<file path="src/rtl/fetch_unit_if.sv">
`default_nettype none
// fetch_unit_if: instruction-memory handshake plus the decode-facing fetch bundle.
// Rev 1.0
interface fetch_unit_if;
  logic        imem_req;
  logic [15:0] imem_addr;
  logic        imem_rdy;
  logic [15:0] imem_data;
  logic        Dstall;
  logic        should_branch;
  logic [15:0] branch_addr;
  logic [15:0] Finstr;
  logic [15:0] Fpc;
  logic        Fvalid;

  modport master (
    output imem_req, imem_addr, Finstr, Fpc, Fvalid,
    input  imem_rdy, imem_data, Dstall, should_branch, branch_addr
  );

  modport slave (
    input  imem_req, imem_addr, Finstr, Fpc, Fvalid,
    output imem_rdy, imem_data, Dstall, should_branch, branch_addr
  );
endinterface
`default_nettype wire

</file>
<file path="src/rtl/fetch_unit.sv">
`default_nettype none
// fetch_unit: PC owner, one-word-at-a-time fetch with redirect squash and drain.
// Rev 1.0 -- define FETCH_PERF_EN to add fetch_count/squash_count outputs.
module fetch_unit #(
  parameter logic [15:0] RESET_PC = 16'h0000
) (
  input  wire logic    clk,
  input  wire logic    rst,
  fetch_unit_if.master bus
`ifdef FETCH_PERF_EN
  ,
  output logic [15:0]  fetch_count,
  output logic [15:0]  squash_count
`endif
);

  typedef enum logic [1:0] {
    S_FETCH = 2'd0,
    S_HOLD  = 2'd1,
    S_DRAIN = 2'd2,
    S_WAIT  = 2'd3
  } state_t;

  state_t      r_state;
  logic [15:0] r_pc;
  logic [15:0] r_drain_addr;
  logic [15:0] r_hold_data;
  logic [15:0] r_hold_pc;
  logic [15:0] r_finstr;
  logic [15:0] r_fpc;
  logic        r_fvalid;
  logic        r_outstanding;

  logic        w_req;
  logic        w_resp;
  logic        w_accept;
  logic        w_free;

  // A redirect may only suppress a request that has not yet been presented.
  assign w_req = !rst && (((r_state == S_FETCH) && (!bus.should_branch || r_outstanding))
                          || (r_state == S_DRAIN));

  assign bus.imem_req  = w_req;
  assign bus.imem_addr = (r_state == S_DRAIN) ? r_drain_addr : r_pc;
  assign bus.Finstr    = r_finstr;
  assign bus.Fpc       = r_fpc;
  assign bus.Fvalid    = r_fvalid;

  assign w_resp   = w_req && bus.imem_rdy;
  assign w_accept = r_fvalid && !bus.Dstall;
  assign w_free   = !r_fvalid || !bus.Dstall;

  always_ff @(posedge clk) begin
    if (rst) begin
      r_state       <= S_FETCH;
      r_pc          <= RESET_PC;
      r_drain_addr  <= 16'h0000;
      r_hold_data   <= 16'h0000;
      r_hold_pc     <= 16'h0000;
      r_finstr      <= 16'h0000;
      r_fpc         <= 16'h0000;
      r_fvalid      <= 1'b0;
      r_outstanding <= 1'b0;
    end else begin
      r_outstanding <= w_req && !bus.imem_rdy;
      if (bus.should_branch) begin
        r_pc     <= bus.branch_addr;
        r_fvalid <= 1'b0;
        r_finstr <= 16'h0000;
        if (w_req && !bus.imem_rdy) begin
          r_state <= S_DRAIN;
          if (r_state == S_FETCH) begin
            r_drain_addr <= r_pc;
          end
        end else begin
          r_state <= S_WAIT;
        end
      end else begin
        if (w_accept) begin
          r_fvalid <= 1'b0;
          r_finstr <= 16'h0000;
        end
        case (r_state)
          S_FETCH: begin
            if (w_resp) begin
              r_pc <= r_pc + 16'h0001;
              if (w_free) begin
                r_finstr <= bus.imem_data;
                r_fpc    <= r_pc;
                r_fvalid <= 1'b1;
              end else begin
                r_hold_data <= bus.imem_data;
                r_hold_pc   <= r_pc;
                r_state     <= S_HOLD;
              end
            end
          end
          S_HOLD: begin
            if (!bus.Dstall) begin
              r_finstr <= r_hold_data;
              r_fpc    <= r_hold_pc;
              r_fvalid <= 1'b1;
              r_state  <= S_FETCH;
            end
          end
          S_DRAIN: begin
            if (bus.imem_rdy) begin
              r_state <= S_FETCH;
            end
          end
          S_WAIT: begin
            r_state <= S_FETCH;
          end
          default: begin
            r_state <= S_FETCH;
          end
        endcase
      end
    end
  end

`ifdef FETCH_PERF_EN
  logic [15:0] r_fetch_count;
  logic [15:0] r_squash_count;
  logic        w_squash;

  // One squash per cycle regardless of how many valid words die together.
  assign w_squash = (bus.should_branch && (r_fvalid || (r_state == S_HOLD) || w_resp))
                    || ((r_state == S_DRAIN) && bus.imem_rdy);

  always_ff @(posedge clk) begin
    if (rst) begin
      r_fetch_count  <= 16'h0000;
      r_squash_count <= 16'h0000;
    end else begin
      if (w_accept && !bus.should_branch) begin
        r_fetch_count <= r_fetch_count + 16'h0001;
      end
      if (w_squash) begin
        r_squash_count <= r_squash_count + 16'h0001;
      end
    end
  end

  assign fetch_count  = r_fetch_count;
  assign squash_count = r_squash_count;
`endif

endmodule
`default_nettype wire

</file>
<file path="src/flat_wrapper.sv">
// flat-port wrapper written by rule: the top's interface ports become plain ports
module fetch_unit_flat 
#(
  parameter logic [15:0] RESET_PC = 16'h0000
)
  (clk, rst, bus_imem_req, bus_imem_addr, bus_Finstr, bus_Fpc, bus_Fvalid, bus_imem_rdy, bus_imem_data, bus_Dstall, bus_should_branch, bus_branch_addr);
  fetch_unit_if bus_i ();
  input  wire logic clk;
  input  wire logic rst;
  output wire logic [$bits(bus_i.imem_req)-1:0] bus_imem_req;
  output wire logic [$bits(bus_i.imem_addr)-1:0] bus_imem_addr;
  output wire logic [$bits(bus_i.Finstr)-1:0] bus_Finstr;
  output wire logic [$bits(bus_i.Fpc)-1:0] bus_Fpc;
  output wire logic [$bits(bus_i.Fvalid)-1:0] bus_Fvalid;
  input wire logic [$bits(bus_i.imem_rdy)-1:0] bus_imem_rdy;
  input wire logic [$bits(bus_i.imem_data)-1:0] bus_imem_data;
  input wire logic [$bits(bus_i.Dstall)-1:0] bus_Dstall;
  input wire logic [$bits(bus_i.should_branch)-1:0] bus_should_branch;
  input wire logic [$bits(bus_i.branch_addr)-1:0] bus_branch_addr;
  assign bus_imem_req = bus_i.imem_req;
  assign bus_imem_addr = bus_i.imem_addr;
  assign bus_Finstr = bus_i.Finstr;
  assign bus_Fpc = bus_i.Fpc;
  assign bus_Fvalid = bus_i.Fvalid;
  assign bus_i.imem_rdy = bus_imem_rdy;
  assign bus_i.imem_data = bus_imem_data;
  assign bus_i.Dstall = bus_Dstall;
  assign bus_i.should_branch = bus_should_branch;
  assign bus_i.branch_addr = bus_branch_addr;
  fetch_unit #(.RESET_PC(RESET_PC)) u_core (.clk(clk), .rst(rst), .bus(bus_i));
endmodule
</file>
<file path="config.mk">
export PLATFORM = asap7
export DESIGN_NAME = fetch_unit_flat
export DESIGN_NICKNAME = d
export VERILOG_FILES = /design/src/rtl/fetch_unit_if.sv /design/src/rtl/fetch_unit.sv /design/src/flat_wrapper.sv
export SDC_FILE = /design/constraint.sdc
export NUM_CORES = 1
export LEC_CHECK = 0
export ABC_AREA = 1
export BUFFER_PORTS_ARGS = -buffer_cell BUFx4_ASAP7_75t_R
export CAP_MARGIN = 20
export CORE_MARGIN = 2
export CORE_UTILIZATION = 50
export CORNER = BC
export CTS_BUF_LIST = BUFx16f_ASAP7_75t_R
export CTS_CLUSTER_DIAMETER = 40
export DETAILED_ROUTE_END_ITERATION = 7
export GPL_TIMING_DRIVEN = 1
export PLACE_DENSITY = 0.7
export RECOVER_POWER = 25
export SYNTH_ARGS = -nofsm -noshare
export SYNTH_HDL_FRONTEND = slang
export SYNTH_SLANG_ARGS = --single-unit
</file>
<file path="constraint.sdc">
# times in ps, capacitances in fF
create_clock -name clk -period 270 [get_ports clk]
set_input_delay 54 -clock clk [delete_from_list [all_inputs] [get_ports clk]]
set_output_delay 54 -clock clk [all_outputs]
set_load 1 [all_outputs]
</file>
<file path="asap7_excerpts/config.mk">
# From asap7/config.mk (excerpt)
# The design's config.mk overrides what is set with ?=.
export DONT_USE_CELLS          = *x1p*_ASAP7* *xp*_ASAP7*
export DONT_USE_CELLS          += SDF* ICG*
export IO_PLACER_H             ?= M4
export IO_PLACER_V             ?= M5
export PLACE_DENSITY ?= 0.60
export MIN_ROUTING_LAYER       ?= M2
export MIN_CLK_ROUTING_LAYER   ?= M4
export MAX_ROUTING_LAYER       ?= M7
</file>
<file path="asap7_excerpts/tech.lef">
# From asap7/lef/asap7_tech_1x_201209.lef (excerpt)
LAYER M1
  TYPE ROUTING ;
  DIRECTION VERTICAL ;
  PITCH 0.036 ;
  WIDTH 0.018 ;
END M1
LAYER M2
  TYPE ROUTING ;
  DIRECTION HORIZONTAL ;
  WIDTH 0.018 ;
  PITCH 0.045 0.036 ;
END M2
LAYER M3
  TYPE ROUTING ;
  DIRECTION VERTICAL ;
  PITCH 0.036 ;
  WIDTH 0.018 ;
END M3
LAYER M4
  TYPE ROUTING ;
  DIRECTION HORIZONTAL ;
  PITCH 0.048 ;
  WIDTH 0.024 ;
END M4
LAYER M5
  TYPE ROUTING ;
  DIRECTION VERTICAL ;
  PITCH 0.048 ;
  WIDTH 0.024 ;
END M5
LAYER M6
  TYPE ROUTING ;
  DIRECTION HORIZONTAL ;
  PITCH 0.064 ;
  WIDTH 0.032 ;
END M6
LAYER M7
  TYPE ROUTING ;
  DIRECTION VERTICAL ;
  PITCH 0.064 ;
  WIDTH 0.032 ;
  TYPE ROUTING ;
  DIRECTION VERTICAL ;
END M7
# From asap7/lef/asap7sc7p5t_28_R_1x_220121a.lef (excerpt)
SITE asap7sc7p5t
  CLASS CORE ;
  SIZE 0.054 BY 0.270 ;
END asap7sc7p5t
</file>
<file path="asap7_excerpts/setRC.tcl">
# From asap7/setRC.tcl (excerpt)
# kohm/um and fF/um, for estimates until the routed wires are extracted.
set_layer_rc -layer M2 -resistance 4.62311E-02 -capacitance 1.84542E-01
set_layer_rc -layer M3 -resistance 3.63251E-02 -capacitance 1.53955E-01
set_layer_rc -layer M4 -resistance 2.03083E-02 -capacitance 1.89434E-01
set_layer_rc -layer M5 -resistance 1.93005E-02 -capacitance 1.71593E-01
set_layer_rc -layer M6 -resistance 1.18619E-02 -capacitance 1.76146E-01
set_layer_rc -layer M7 -resistance 1.25311E-02 -capacitance 1.47030E-01
set_wire_rc -signal -resistance 3.23151E-02 -capacitance 1.73323E-01
set_wire_rc -clock -resistance 5.13971E-02 -capacitance 1.44549E-01
</file>
<file path="asap7_excerpts/cells.lib">
/* Excerpt of the cell library that the flow read, with its values unchanged. It holds, for a
   selection of cell families, the type with the most instances after synthesis of the first run.
   Some cells of the worst setup path after synthesis of the first run are included. Delay tables
   are given for some arcs of that path, cut to the rows and columns near its slews and loads. The
   other tables are samples, cut to their first index points. All files have the units and
   conditions of the first. Everything else is left out. */
/* asap7/lib/NLDM/asap7sc7p5t_AO_RVT_FF_nldm_211120.lib.gz */
library (asap7sc7p5t_AO_RVT_FF_nldm_211120) {
  delay_model : table_lookup;
  capacitive_load_unit (1,ff);
  leakage_power_unit : "1pW";
  time_unit : "1ps";
  voltage_unit : "1V";
  input_threshold_pct_fall : 50;
  input_threshold_pct_rise : 50;
  nom_temperature : 0;
  nom_voltage : 0.77;
  output_threshold_pct_fall : 50;
  output_threshold_pct_rise : 50;
  slew_lower_threshold_pct_fall : 10;
  slew_lower_threshold_pct_rise : 10;
  slew_upper_threshold_pct_fall : 90;
  slew_upper_threshold_pct_rise : 90;
  operating_conditions (PVT_0P77V_0C) {
    process : 1;
    temperature : 0;
    voltage : 0.77;
  }
  power_lut_template (power_template_7x7_x1) {
    variable_1 : input_transition_time;
    variable_2 : total_output_net_capacitance;
  }
  cell (AOI21x1_ASAP7_75t_R) {
    area : 0.11664;
    leakage_power () {
      value : 80.7926;
    }
    pin (Y) {
      direction : output;
      function : "(!A1 * !B) + (!A2 * !B)";
      internal_power () {
        related_pin : "B";
        when : "(!A1 * !A2)";
        rise_power (power_template_7x7_x1) {
          index_1 ("5, 10, 20");
          index_2 ("0.36, 0.72");
          values ( \
            "0.3248, 0.329582", \
            "0.319334, 0.321987", \
            "0.323579, 0.324528" \
          );
        }
      }
    }
    pin (A1) {
      direction : input;
      capacitance : 1.23979;
    }
    pin (A2) {
      direction : input;
      capacitance : 1.08977;
    }
    pin (B) {
      direction : input;
      capacitance : 1.24162;
    }
  }
}
/* asap7/lib/NLDM/asap7sc7p5t_INVBUF_RVT_FF_nldm_220122.lib.gz */
library (asap7sc7p5t_INVBUF_RVT_FF_nldm_211120) {
  lu_table_template (delay_template_7x7_x1) {
    variable_1 : input_net_transition;
    variable_2 : total_output_net_capacitance;
  }
  cell (BUFx2_ASAP7_75t_R) {
    area : 0.0729;
    pin (Y) {
      direction : output;
      function : "A";
      timing () {
        related_pin : "A";
        timing_sense : positive_unate;
        timing_type : combinational;
        cell_rise (delay_template_7x7_x1) {
          index_1 ("5, 10, 20");
          index_2 ("2.88, 5.76");
          values ( \
            "15.1458, 19.2469", \
            "16.6819, 20.7855", \
            "19.4002, 23.4934" \
          );
        }
      }
    }
    pin (A) {
      direction : input;
      capacitance : 0.577042;
    }
  }
  cell (BUFx6f_ASAP7_75t_R) {
    area : 0.1458;
    pin (Y) {
      direction : output;
      function : "A";
      timing () {
        related_pin : "A";
        timing_sense : positive_unate;
        timing_type : combinational;
        cell_rise (delay_template_7x7_x1) {
          index_1 ("20, 40, 80");
          index_2 ("5.76, 11.52");
          values ( \
            "17.0001, 19.9247", \
            "20.5212, 23.5191", \
            "25.1298, 28.2278" \
          );
        }
      }
    }
    pin (A) {
      direction : input;
      capacitance : 1.33316;
    }
  }
  cell (INVx1_ASAP7_75t_R) {
    area : 0.04374;
    leakage_power () {
      value : 32.6162;
    }
    pin (Y) {
      direction : output;
      function : "!A";
    }
    pin (A) {
      direction : input;
      capacitance : 0.683716;
    }
  }
}
/* asap7/lib/NLDM/asap7sc7p5t_OA_RVT_FF_nldm_211120.lib.gz */
library (asap7sc7p5t_OA_RVT_FF_nldm_211120) {
  lu_table_template (delay_template_7x7_x1) {
    variable_1 : input_net_transition;
    variable_2 : total_output_net_capacitance;
  }
  cell (OAI21x1_ASAP7_75t_R) {
    area : 0.11664;
    pin (Y) {
      direction : output;
      function : "(!A1 * !A2) + (!B)";
      timing () {
        related_pin : "A2";
        timing_sense : negative_unate;
        timing_type : combinational;
        cell_fall (delay_template_7x7_x1) {
          index_1 ("10, 20");
          index_2 ("0.72, 1.44, 2.88");
          values ( \
            "7.03989, 8.62288, 11.5487", \
            "8.36556, 10.1542, 13.3661" \
          );
        }
      }
    }
    pin (A1) {
      direction : input;
      capacitance : 1.23921;
    }
    pin (A2) {
      direction : input;
      capacitance : 1.07892;
    }
    pin (B) {
      direction : input;
      capacitance : 1.37889;
    }
  }
}
/* asap7/lib/NLDM/asap7sc7p5t_SIMPLE_RVT_FF_nldm_211120.lib.gz */
library (asap7sc7p5t_SIMPLE_RVT_FF_nldm_250407) {
  lu_table_template (delay_template_7x7) {
    variable_1 : input_net_transition;
    variable_2 : total_output_net_capacitance;
  }
  cell (NAND2x2_ASAP7_75t_R) {
    area : 0.1458;
    pin (Y) {
      direction : output;
      function : "(!A) + (!B)";
      timing () {
        related_pin : "B";
        timing_sense : negative_unate;
        timing_type : combinational;
        cell_rise (delay_template_7x7) {
          index_1 ("10, 20, 40");
          index_2 ("5.76, 11.52");
          values ( \
            "14.0515, 21.8378", \
            "17.418, 25.23", \
            "22.9483, 32.1045" \
          );
        }
      }
    }
    pin (A) {
      direction : input;
      capacitance : 2.09909;
    }
    pin (B) {
      direction : input;
      capacitance : 2.22176;
    }
  }
  cell (NOR2x1_ASAP7_75t_R) {
    area : 0.08748;
    cell_leakage_power : 45.8729;
    leakage_power () {
      value : 45.8729;
    }
    pin (Y) {
      direction : output;
      function : "(!A * !B)";
    }
    pin (A) {
      direction : input;
      capacitance : 1.08944;
    }
    pin (B) {
      direction : input;
      capacitance : 1.10419;
    }
  }
  cell (NOR2x2_ASAP7_75t_R) {
    area : 0.1458;
    pin (Y) {
      direction : output;
      function : "(!A * !B)";
      timing () {
        related_pin : "B";
        timing_sense : negative_unate;
        timing_type : combinational;
        cell_fall (delay_template_7x7) {
          index_1 ("20, 40");
          index_2 ("2.88, 5.76, 11.52, 23.04");
          values ( \
            "11.553, 15.7468, 22.679, 36.2024", \
            "14.6501, 20.1329, 28.7236, 42.6161" \
          );
        }
      }
    }
    pin (A) {
      direction : input;
      capacitance : 2.10831;
    }
    pin (B) {
      direction : input;
      capacitance : 2.22658;
    }
  }
}
/* asap7/lib/NLDM/asap7sc7p5t_SEQ_RVT_FF_nldm_220123.lib */
library (asap7sc7p5t_SEQ_RVT_FF_nldm_220123) {
  power_lut_template (passive_power_template_7x1) {
    variable_1 : input_transition_time;
  }
  cell (DFFHQNx1_ASAP7_75t_R) {
    area : 0.2916;
    leakage_power () {
      value : 150.698;
    }
    pin (QN) {
      direction : output;
      function : "IQN";
    }
    pin (CLK) {
      direction : input;
      capacitance : 0.52201;
      internal_power () {
        when : "(!D * !QN)";
        fall_power (passive_power_template_7x1) {
          index_1 ("5, 10, 20");
          values ( \
            "0.729938, 0.724046, 0.718802" \
          );
        }
      }
    }
    pin (D) {
      direction : input;
      capacitance : 0.62135;
    }
    ff (IQN,IQNN) {
      clocked_on : "CLK";
      next_state : "!D";
    }
  }
}
</file>
Yosys cells after proc, flatten, opt, wreduce, memory -nomap -nowiden

Cells that the tools add are included.

Add/subtract/negate cells: 1
Equality and inequality tests: 10
Mux-type cells: 25
Bitwise logic cells: 2
Reduce and logical (&&, ||, !) cells: 23

Operators by type and width:

| cell                    | number |
|---|---|
| $mux W16                | 11 |
| $pmux W16 S2            | 2 |
| $add A16 B1 Y16 const B | 1 |
| $mux W2                 | 5 |
| $ne A3 B3 Y1 const B    | 3 |
| $pmux W2 S4             | 1 |
| $reduce_and A4 Y1       | 2 |
| $reduce_bool A2 Y1      | 3 |
| $logic_and A1 B1 Y1     | 5 |
| $logic_not A1 Y1        | 5 |
| $mux W1                 | 5 |
| $reduce_and A5 Y1       | 1 |
| $eq A2 B2 Y1 const B    | 2 |
| $ne A2 B1 Y1 const B    | 2 |
| $logic_or A1 B1 Y1      | 3 |
| $ne A3 B2 Y1 const B    | 1 |
| $reduce_and A3 Y1       | 1 |
| $eq A2 B1 Y1 const B    | 1 |
| $logic_not A2 Y1        | 1 |
| $ne A2 B2 Y1 const B    | 1 |
| $not A1 Y1              | 2 |
| $pmux W1 S2             | 1 |
| $reduce_and A2 Y1       | 1 |
| $reduce_or A2 Y1        | 1 |

Bits in registers: 100
Input port bits: 37
Output and inout port bits: 50
Word-level logic and storage cells: 70

Longest topological paths before layout

Gate-level depths: netlist of the first run.

Word-level depth: 9
Gate-level depth with buffers: 10
Mapped depth without buffers: 9

Worst setup path after synthesis of the first run

OpenSTA, ideal clock, no wires.

Kind: input -> register
Start: input port rst
End: register u_core.r_hold_pc[10]
Setup time: 15.4 ps
Arrival: 217.6 ps
Required time: 254.6 ps
Setup slack: 37.1 ps
Stages: 10
Buffers on the path: 2
Cells stage by stage: BUFx2 -> NOR2x1 -> OAI21x1 -> NOR2x2 -> NAND2x2 -> NOR2x2 -> NAND2x2 -> BUFx6f -> OAI21x1 -> NOR2x2

Longest elaborated chain between the ends: 4

Ends and longest elaborated chain:

| element                            | RTL line          | text |
|---|---|---|
| start: declaration                 | flat_wrapper.sv:9 | `input wire logic rst;` |
| $logic_not A1 Y1                   | fetch_unit.sv:40  | `assign w_req = !rst && (((r_state == S_FETCH) && (!bus.should_branch \|\| r_outstanding))` |
| $logic_and A1 B1 Y1                | fetch_unit.sv:40  |  |
| $logic_and A1 B1 Y1                | fetch_unit.sv:49  | `assign w_resp = w_req && bus.imem_rdy;` |
| $reduce_and A4 Y1 (no source line) | --                |  |
| end signal: assignment             | fetch_unit.sv:93  | `r_hold_pc <= r_pc;` |
| end: declaration                   | fetch_unit.sv:28  | `logic [15:0] r_hold_pc;` |

Several ways; a longest one is shown, not always the timed one.
A chain may end at the register's enable or synchronous reset.

Final worst setup path of the first run

Start: register u_core.r_state[1]
End: output port bus_imem_addr[14]

Longest elaborated chain between the ends: 2

Ends and longest elaborated chain:

| element                  | RTL line           | text |
|---|---|---|
| start: declaration       | fetch_unit.sv:24   | `state_t r_state;` |
| start signal: assignment | fetch_unit.sv:55   | `r_state <= S_FETCH;` |
| start signal: assignment | fetch_unit.sv:71   | `r_state <= S_DRAIN;` |
| start signal: assignment | fetch_unit.sv:76   | `r_state <= S_WAIT;` |
| $eq A2 B2 Y1             | fetch_unit.sv:44   | `assign bus.imem_addr = (r_state == S_DRAIN) ? r_drain_addr : r_pc;` |
| $mux W16                 | fetch_unit.sv:44   |  |
| end: declaration         | flat_wrapper.sv:11 | `output wire logic [$bits(bus_i.imem_addr)-1:0] bus_imem_addr;` |

Every way passes these cells.

Use of the excerpt's cells after synthesis of the first run

Instances and area:

| cell                          | number | area (um2) |
|---|---|---|
| DFFHQNx1                      | 100    | 29.160 |
| NOR2x1                        | 72     | 6.299 |
| AOI21x1                       | 70     | 8.165 |
| INVx1                         | 63     | 2.756 |
| OAI21x1                       | 49     | 5.715 |
| NOR2x2                        | 31     | 4.520 |
| BUFx2                         | 26     | 1.895 |
| BUFx6f                        | 7      | 1.021 |
| NAND2x2                       | 3      | 0.437 |
| types not in the excerpt (19) | 262    | 26.434 |
| all cells                     | 683    | 86.401 |

Slew, load and delay along the worst setup path after synthesis of the first run

OpenSTA, ideal clock, no wires.

Kind: input -> register
Input arrival: 54.0 ps

Arc by arc:

| cell    | arc   | edge in and out | slew at the input (ps) | load capacitance (fF) | arc delay (ps) |
|---|---|---|---|---|---|
| BUFx2   | A->Y  | rise->rise      | 0.0                    | 3.69                  | 14.8 |
| NOR2x1  | A->Y  | rise->fall      | 14.0                   | 1.38                  | 11.2 |
| OAI21x1 | B->Y  | fall->rise      | 12.7                   | 4.67                  | 12.5 |
| NOR2x2  | B->Y  | rise->fall      | 34.6                   | 7.13                  | 20.9 |
| NAND2x2 | B->Y  | fall->rise      | 25.6                   | 7.83                  | 21.9 |
| NOR2x2  | B->Y  | rise->fall      | 30.3                   | 6.01                  | 18.3 |
| NAND2x2 | B->Y  | fall->rise      | 22.0                   | 9.13                  | 22.6 |
| BUFx6f  | A->Y  | rise->rise      | 35.9                   | 10.78                 | 22.4 |
| OAI21x1 | A2->Y | rise->fall      | 14.9                   | 2.22                  | 11.0 |
| NOR2x2  | B->Y  | fall->rise      | 21.8                   | 0.62                  | 7.8 |

Arrival: 217.6 ps
Required time: 254.6 ps
Setup slack: 37.1 ps

==> run summary, run 1 <==
Highest-utilization routing layer at the global route stage = M3
Synthesized-area fraction occupied by xor and xnor cells = 0.00371
Synthesized-area fraction occupied by adder cells = 0
Cell area after placement = 96.3 sq um
Maximum fanout count along the critical path = 33
M4 capacity usage during global routing = 0.0298
PostCTS Resize Cnt = 0
Number of buffer cells added on primary ports = 86
Clock insertion delay at the later pin of the skew report = 39 ps
Count of cells along the worst register-to-register path = 9
Data arrival time of the critical path = 202 ps
Estimated wirelength of the detail-placed design = 1340 microns
Kind of critical path = register to output port
FF+latch count, synth = 100
Post-Place Cells = 843
Final Instance Count excl. Fillers = 859
Ratio of final minimum period to clock period = 0.948
Unrepaired setup endpoints after global routing = no
GR Layer Usage M2 = 0.152
Average vias per placed instance = 6.72
Sink Count = 100
Leakage dissipation = 63.9 nW
Status = completed
Total wire length after detailed routing = 1770 microns
Die H = 17.1 microns
Gate count after technology mapping = 683
Tightest Pin Transition = 164 ps
Ratio of cells with drive above 1 in the final layout = 0.338
Compound-cell area share of the yosys netlist = 0.281
Cell taking the most area after synthesis = DFFHQNx1
Detailed-route via count = 5774
Area of the mapped netlist = 86.4 sq um
Number of global-route vias before repair = 5733
Setup Skew = 3.31 ps
Number of top-level design ports = 87
Final number of setup-violating endpoints = 0
Startpoint types = register
Nets = 795
Post-synthesis async set-or-reset flop share = 0
CTS clock-pin slew for the worst setup and hold paths = 9 ps
RR Startpoint = u_core.r_state[0]
Postcts setup bufs = 0
Number of placement rows = 48
Worst Setup End Kind = output port
Maximum buffer depth of the clock tree = 2
Headroom to the max-slew limit = 0.487
Critical Path RT = 216 ps
Max-cap violations = 0
Diode count = 0
Total count of max-transition violations in the final report = 0
Flop2flop setup slack = 22 ps
Main synth FF type = DFFHQNx1
Final estimated routing congestion in global placement = 0.558
Grt total ovfl = 0
Standard cell core area = 169 sq um
M3 Use GR = 0.156
Post-synthesis cell type count = 28
Total clock buffers created by CTS = 9
TNS Setup = 0 ps
Wire length of the first global-routing pass = 2870 microns
VDD IR max = 6.65 mV
Cell area after layout = 101 sq um
Remaining routing DRC violations = 0
Syn Area/Cell = 0.127 sq um
CTS root buffer = BUFx16f
H-tree depth = 3
Starting DRC count in detailed routing = 74
Worst setup path startpoint = u_core.r_state[1]
Endpoint of the most critical register-to-register path = u_core.bus.Finstr[4]
Leading cell type in the layout, fill and taps excluded = DFFHQNx1
Avg WL per Cell = 2.06 microns
Pin count of the biggest net entering global routing = 48
Type of the worst min-delay path = input pin to register
Number of hold violations in the final report = 0
Hold-fix buffer count after cts = 0
Proportion of synthesized chip area in sequential cells = 0.337
GRT Util Overall = 0.0738
Top-area cell type share of the netlist area = 0.337
Die area = 294 sq um
Area fraction in and, or, nand and nor cells after synthesis = 0.298
DRT Pass-1 Iters = 3
Initial Util = 0.510
Die Span X = 17.1 microns
End-of-flow core utilization = 0.596
Layout Area Growth over Synthesis = 16.9%
Final period demand of the worst path = 256 ps
Leading cell types in the layout, fill and taps excluded = DFFHQNx1, BUFx4, NOR2x1, AOI21x1, INVx1
Total nets after synthesis = 720
Timing endpoint of the critical path = bus_imem_addr[14]
Total of warnings raised by yosys = 1
Cell Pwr Density = 15400 mW/mm^2
Number of nets still failing antenna checks after routing = 0
Main combinational cell family by area after synthesis = simple AND/OR/NAND/NOR gates
Fmax = 3910 MHz
Ranking of synthesized cells by area = DFFHQNx1, AOI21x1, NOR2x1
TritonCTS clock tree = done
## worst min path at each step
stage / cells after the start / to / slack (ps) / from
floorplan: 2 / u_core.bus.Finstr[0] / 45 / u_core.r_hold_data[0]
global placement: 2 / u_core.bus.Finstr[3] / 46 / u_core.r_hold_data[3]
detailed placement: 2 / u_core.bus.Finstr[3] / 46 / u_core.r_hold_data[3]
CTS: 2 / u_core.r_outstanding / 31 / bus_imem_rdy
global route: 2 / u_core.r_outstanding / 33 / bus_imem_rdy
finish: 2 / u_core.r_outstanding / 34 / bus_imem_rdy
## through the flow
stage                     hold slack [ps]  setup WS (ps)  power (mW)
after floorplan                      44.9           37.1       0.812
after global placement               45.9           21.5       0.886
after detailed placement             46.4           18.6       0.889
after CTS                            31.5           13.8        1.57
after global routing                 32.8           2.92        1.59
final                                34.1           14.0        1.56
## cells by family (layout without fill, tap and decap cells)
logic type / count (synthesis) / after routing
AND/OR/NAND/NOR: 252 / 252
flip-flops: 100 / 100
XOR/XNOR: 2 / 2
AO/OA/AOI/OAI: 219 / 219
buffers and inverters: 110 / 190
## worst max-delay path, cell delays in order, from the launching register on
cell and delay, ps:
DFFHQNx1 48, INVx1 20, NAND2x1 14, BUFx6f 23, NOR2x1 12, AO21x1 17, BUFx4 18
## registers in the layout (all words and copies together), names as in the netlist
register and count:
u_core.bus.Finstr 16, u_core.r_hold_data 16, u_core.r_state 2, u_core.r_outstanding 1, u_core.r_hold_pc 16, u_core.bus.Fpc 16
u_core.bus.Fvalid 1, u_core.r_pc 16, u_core.r_drain_addr 16
## power by group
group | leakage (nW) | internal (mW) | switching (mW)
Combinational | 43.1 | 0.114 | 0.148
Clock | 4.45 | 0.443 | 0.246
Sequential | 16.4 | 0.590 | 0.0183
Total | 63.9 | 1.15 | 0.412
## layer usage
layer,vias up,wire [microns]
M6,0,0
M7,-,0
M5,0,55
M2,3103,656
M3,238,905
M4,57,148
M1,2376,-
## cell type report
| class | instances | area [sq um] |
|---|---|---|
| clock buffers | 13 | 4.17 |
| clock inverters | 3 | 0.481 |
| fillers | 907 | 68.4 |
| inverters | 68 | 3.03 |
| multi-input cells | 473 | 50.4 |
| flip-flops and latches | 100 | 29.2 |
| well taps | 96 | 2.80 |
| repair buffers | 106 | 10.9 |
## cell usage after synthesis (2+ instances only)
master	number
AND2x2	53
AND3x1	3
AO21x1	45
AOI21x1	70
AOI22x1	10
BUFx2	26
BUFx3	4
BUFx4	3
BUFx5	2
BUFx6f	7
DFFHQNx1	100
INVx1	63
INVx2	5
NAND2x1	57
NAND2x2	3
NAND3x1	19
NOR2x1	72
NOR2x2	31
NOR3x1	3
OA21x2	35
OA22x2	8
OAI21x1	49
OR3x1	2
OR4x1	8
XOR2x2	2
(Power assumes the default switching activity.)
==> run 2, diff against run 1 <==
--- a/config.mk
+++ b/config.mk
@@ -5,7 +5,7 @@
 export SDC_FILE = /design/constraint.sdc
 export NUM_CORES = 1
 export LEC_CHECK = 0
-export ABC_AREA = 1
+export ABC_AREA = 0
 export BUFFER_PORTS_ARGS = -buffer_cell BUFx4_ASAP7_75t_R
 export CAP_MARGIN = 20
 export CORE_MARGIN = 2
@@ -15,7 +15,7 @@
 export CTS_CLUSTER_DIAMETER = 40
 export DETAILED_ROUTE_END_ITERATION = 7
 export GPL_TIMING_DRIVEN = 1
-export PLACE_DENSITY = 0.7
+export PLACE_DENSITY = 0.71
 export RECOVER_POWER = 25
 export SYNTH_ARGS = -nofsm -noshare
 export SYNTH_HDL_FRONTEND = slang
==> run 2 against run 1 <==
Effect of this change: fmax is 0.13% higher; die area is 13% lower; sequential share of layout area is 5.5 points higher; global-route usage is 0.22 points lower; synthesized cell count is 18% lower; flip-flop and latch count stayed put; largest cell class unchanged.
==> run summary, run 2 <==
Headroom to the max-slew limit = 0.722
Avg WL per Cell = 2.12 microns
Min-Delay Path Depth = 2
H-tree depth = 3
PostCTS Resize Cnt = 0
GRT Util Overall = 0.0716
Cell Pwr Density = 15800 mW/mm^2
Die H = 16.0 microns
Pin count of the biggest net entering global routing = 32
Count of cells along the worst register-to-register path = 5
Postcts setup bufs = 0
Total clock buffers created by CTS = 9
Cell taking the most area after synthesis = DFFHQNx1
Total of warnings raised by yosys = 1
Die area = 256 sq um
Grt total ovfl = 0
CTS root buffer = BUFx16f
Top cells by instance count after synthesis = DFFHQNx1, INVx1, OA211x2, NAND2x1, BUFx2
FILL cells = 729
Proportion of synthesized chip area in sequential cells = 0.405
Type of the worst min-delay path = input pin to register
TritonCTS clock tree = done
Sink Count = 100
Slowest Stage Delay on Critical Path = 39 ps
Startpoint types = register
Area fraction in and, or, nand and nor cells after synthesis = 0.227
Starting DRC count in detailed routing = 170
Final period demand of the worst path = 256 ps
Synthesized-area fraction occupied by xor and xnor cells = 0.0111
Worst Setup End Kind = output port
Total wire length after detailed routing = 1520 microns
Total count of max-transition violations in the final report = 0
Estimated wirelength of the detail-placed design = 1120 microns
Post-synthesis async set-or-reset flop share = 0
Endpoint of the most critical register-to-register path = u_core.r_drain_addr[13]
Unrepaired setup endpoints after global routing = no
Leading cell types in the layout, fill and taps excluded = DFFHQNx1, BUFx4, INVx1, OA211x2, NAND2x1
Post-synthesis cell type count = 32
Initial Util = 0.519
Total nets after synthesis = 596
Kind of critical path = register to output port
Status = completed
Wire length of the first global-routing pass = 2410 microns
FF+latch count, synth = 100
Final number of setup-violating endpoints = 0
Detailed-route via count = 5233
Max-cap violations = 0
Most Frequent Cell on Critical Path = BUFx3
Standard cell core area = 139 sq um
Diode count = 0
Clock insertion delay at the later pin of the skew report = 38 ps
Ratio of final minimum period to clock period = 0.947
Number of buffer cells added on primary ports = 86
Tightest Pin Transition = 88.9 ps
CTS clock-pin slew for the worst setup and hold paths = 10 ps
Number of global-route vias before repair = 4661
CP Cell Sequence = INVx1 > BUFx3 > NAND2x1 > BUFx3 > AOI21x1 > BUFx4
Remaining routing DRC violations = 0
Area taken by multi-input logic gates = 35.3 sq um
Gate count after technology mapping = 559
Flop2flop setup slack = 48 ps
Leading cell type in the layout, fill and taps excluded = DFFHQNx1
Main synth FF type = DFFHQNx1
Total power of the final layout = 1.34 mW
Main combinational cell family by area after synthesis = compound AO/OA/AOI/OAI gates
RR Startpoint = u_core.r_state[0]
Worst setup path startpoint = u_core.r_state[1]
VDD IR max = 6.12 mV
Count leader, synth = DFFHQNx1
Compound-cell area share of the yosys netlist = 0.253
Timing endpoint of the critical path = bus_imem_addr[12]
Die Span X = 16.0 microns
Layout Area Growth over Synthesis = 18.0%
Area taken by flip-flops and latches = 29.2 sq um
Ratio of cells with drive above 1 in the final layout = 0.390
Average vias per placed instance = 7.30
Syn Area/Cell = 0.129 sq um
Number of hold violations in the final report = 0
Fmax = 3910 MHz
Maximum buffer depth of the clock tree = 2
Slowest stage cell, crit path = DFFHQNx1
TNS Setup = 0 ps
Top-area cell type share of the netlist area = 0.405
Ranking of synthesized cells by area = DFFHQNx1, OA211x2, NAND2x1
Maximum fanout count along the critical path = 17
Synthesized-area fraction occupied by adder cells = 0
Hold-fix buffer count after cts = 0
Nets = 663
Area of the mapped netlist = 71.9 sq um
Data arrival time of the critical path = 202 ps
Setup Skew = 3.22 ps
Number of nets still failing antenna checks after routing = 0
Number of top-level design ports = 87
DRT Pass-1 Iters = 4
Number of placement rows = 43
Final estimated routing congestion in global placement = 0.555
Leakage dissipation = 56.6 nW
Critical Path RT = 216 ps
## run 2: logic make-up (layout without fill, tap and decap cells)
group	after synthesis	count (layout)
xor+xnor	5	5
simple gates	177	177
flops	100	100
buf+inv	124	196
compound gates	153	153
## run 2: how the worst min path moves through the flow
stage / start / end
6_report: bus_branch_addr[5] / u_core.r_pc[5]
5_1_grt: bus_branch_addr[3] / u_core.r_pc[3]
3_3_place_gp: u_core.r_drain_addr[15] / u_core.r_drain_addr[15]
2_1_floorplan: u_core.r_drain_addr[15] / u_core.r_drain_addr[15]
3_5_place_dp: u_core.r_drain_addr[6] / u_core.r_drain_addr[6]
4_1_cts: bus_branch_addr[12] / u_core.r_pc[12]
## run 2: power breakdown
part,switching (mW),internal [mW],total [mW]
combinational,0.0816,0.0864,0.168
clock,0.235,0.346,0.581
sequential,0.0111,0.576,0.588
## run 2: per-stage QoR
stage	hold WS, ps	std cells	worst slack, ps	utilization	area, sq um
5_1_grt	31.4	717	4.29	0.613	84.9
4_1_cts	30.9	717	13.6	0.613	84.9
3_5_place_dp	42.8	701	20.4	0.587	81.3
2_1_floorplan	41.0	559	38.3	-	71.9
6_report	34.8	717	14.3	0.613	84.9
3_3_place_gp	41.9	701	22.7	0.587	81.3
## run 2: worst max-delay path: cells and delay by family (launching register included)
family	cells	cell delay, ps
buf+inv	4	94
compound gates	1	11
simple gates	1	14
flops	1	39
## run 2: layout make-up
class,instances,area share
Sequential cell,100,0.344
Tap cell,86,0.0295
Clock buffer,10,0.0378
Inverter,66,0.0344
Timing Repair Buffer,114,0.134
Clock inverter,6,0.00515
Multi-Input combinational cell,335,0.415
## run 2: metal layers
| layer | GRT usage | wire [microns] | vias to the layer above |
|---|---|---|---|
| M7 | 0 | 0 | - |
| M6 | 0 | 0 | 0 |
| M5 | 0.0274 | 61 | 0 |
| M4 | 0.0329 | 165 | 56 |
| M3 | 0.125 | 676 | 297 |
| M2 | 0.167 | 620 | 2826 |
| M1 | - | - | 2054 |
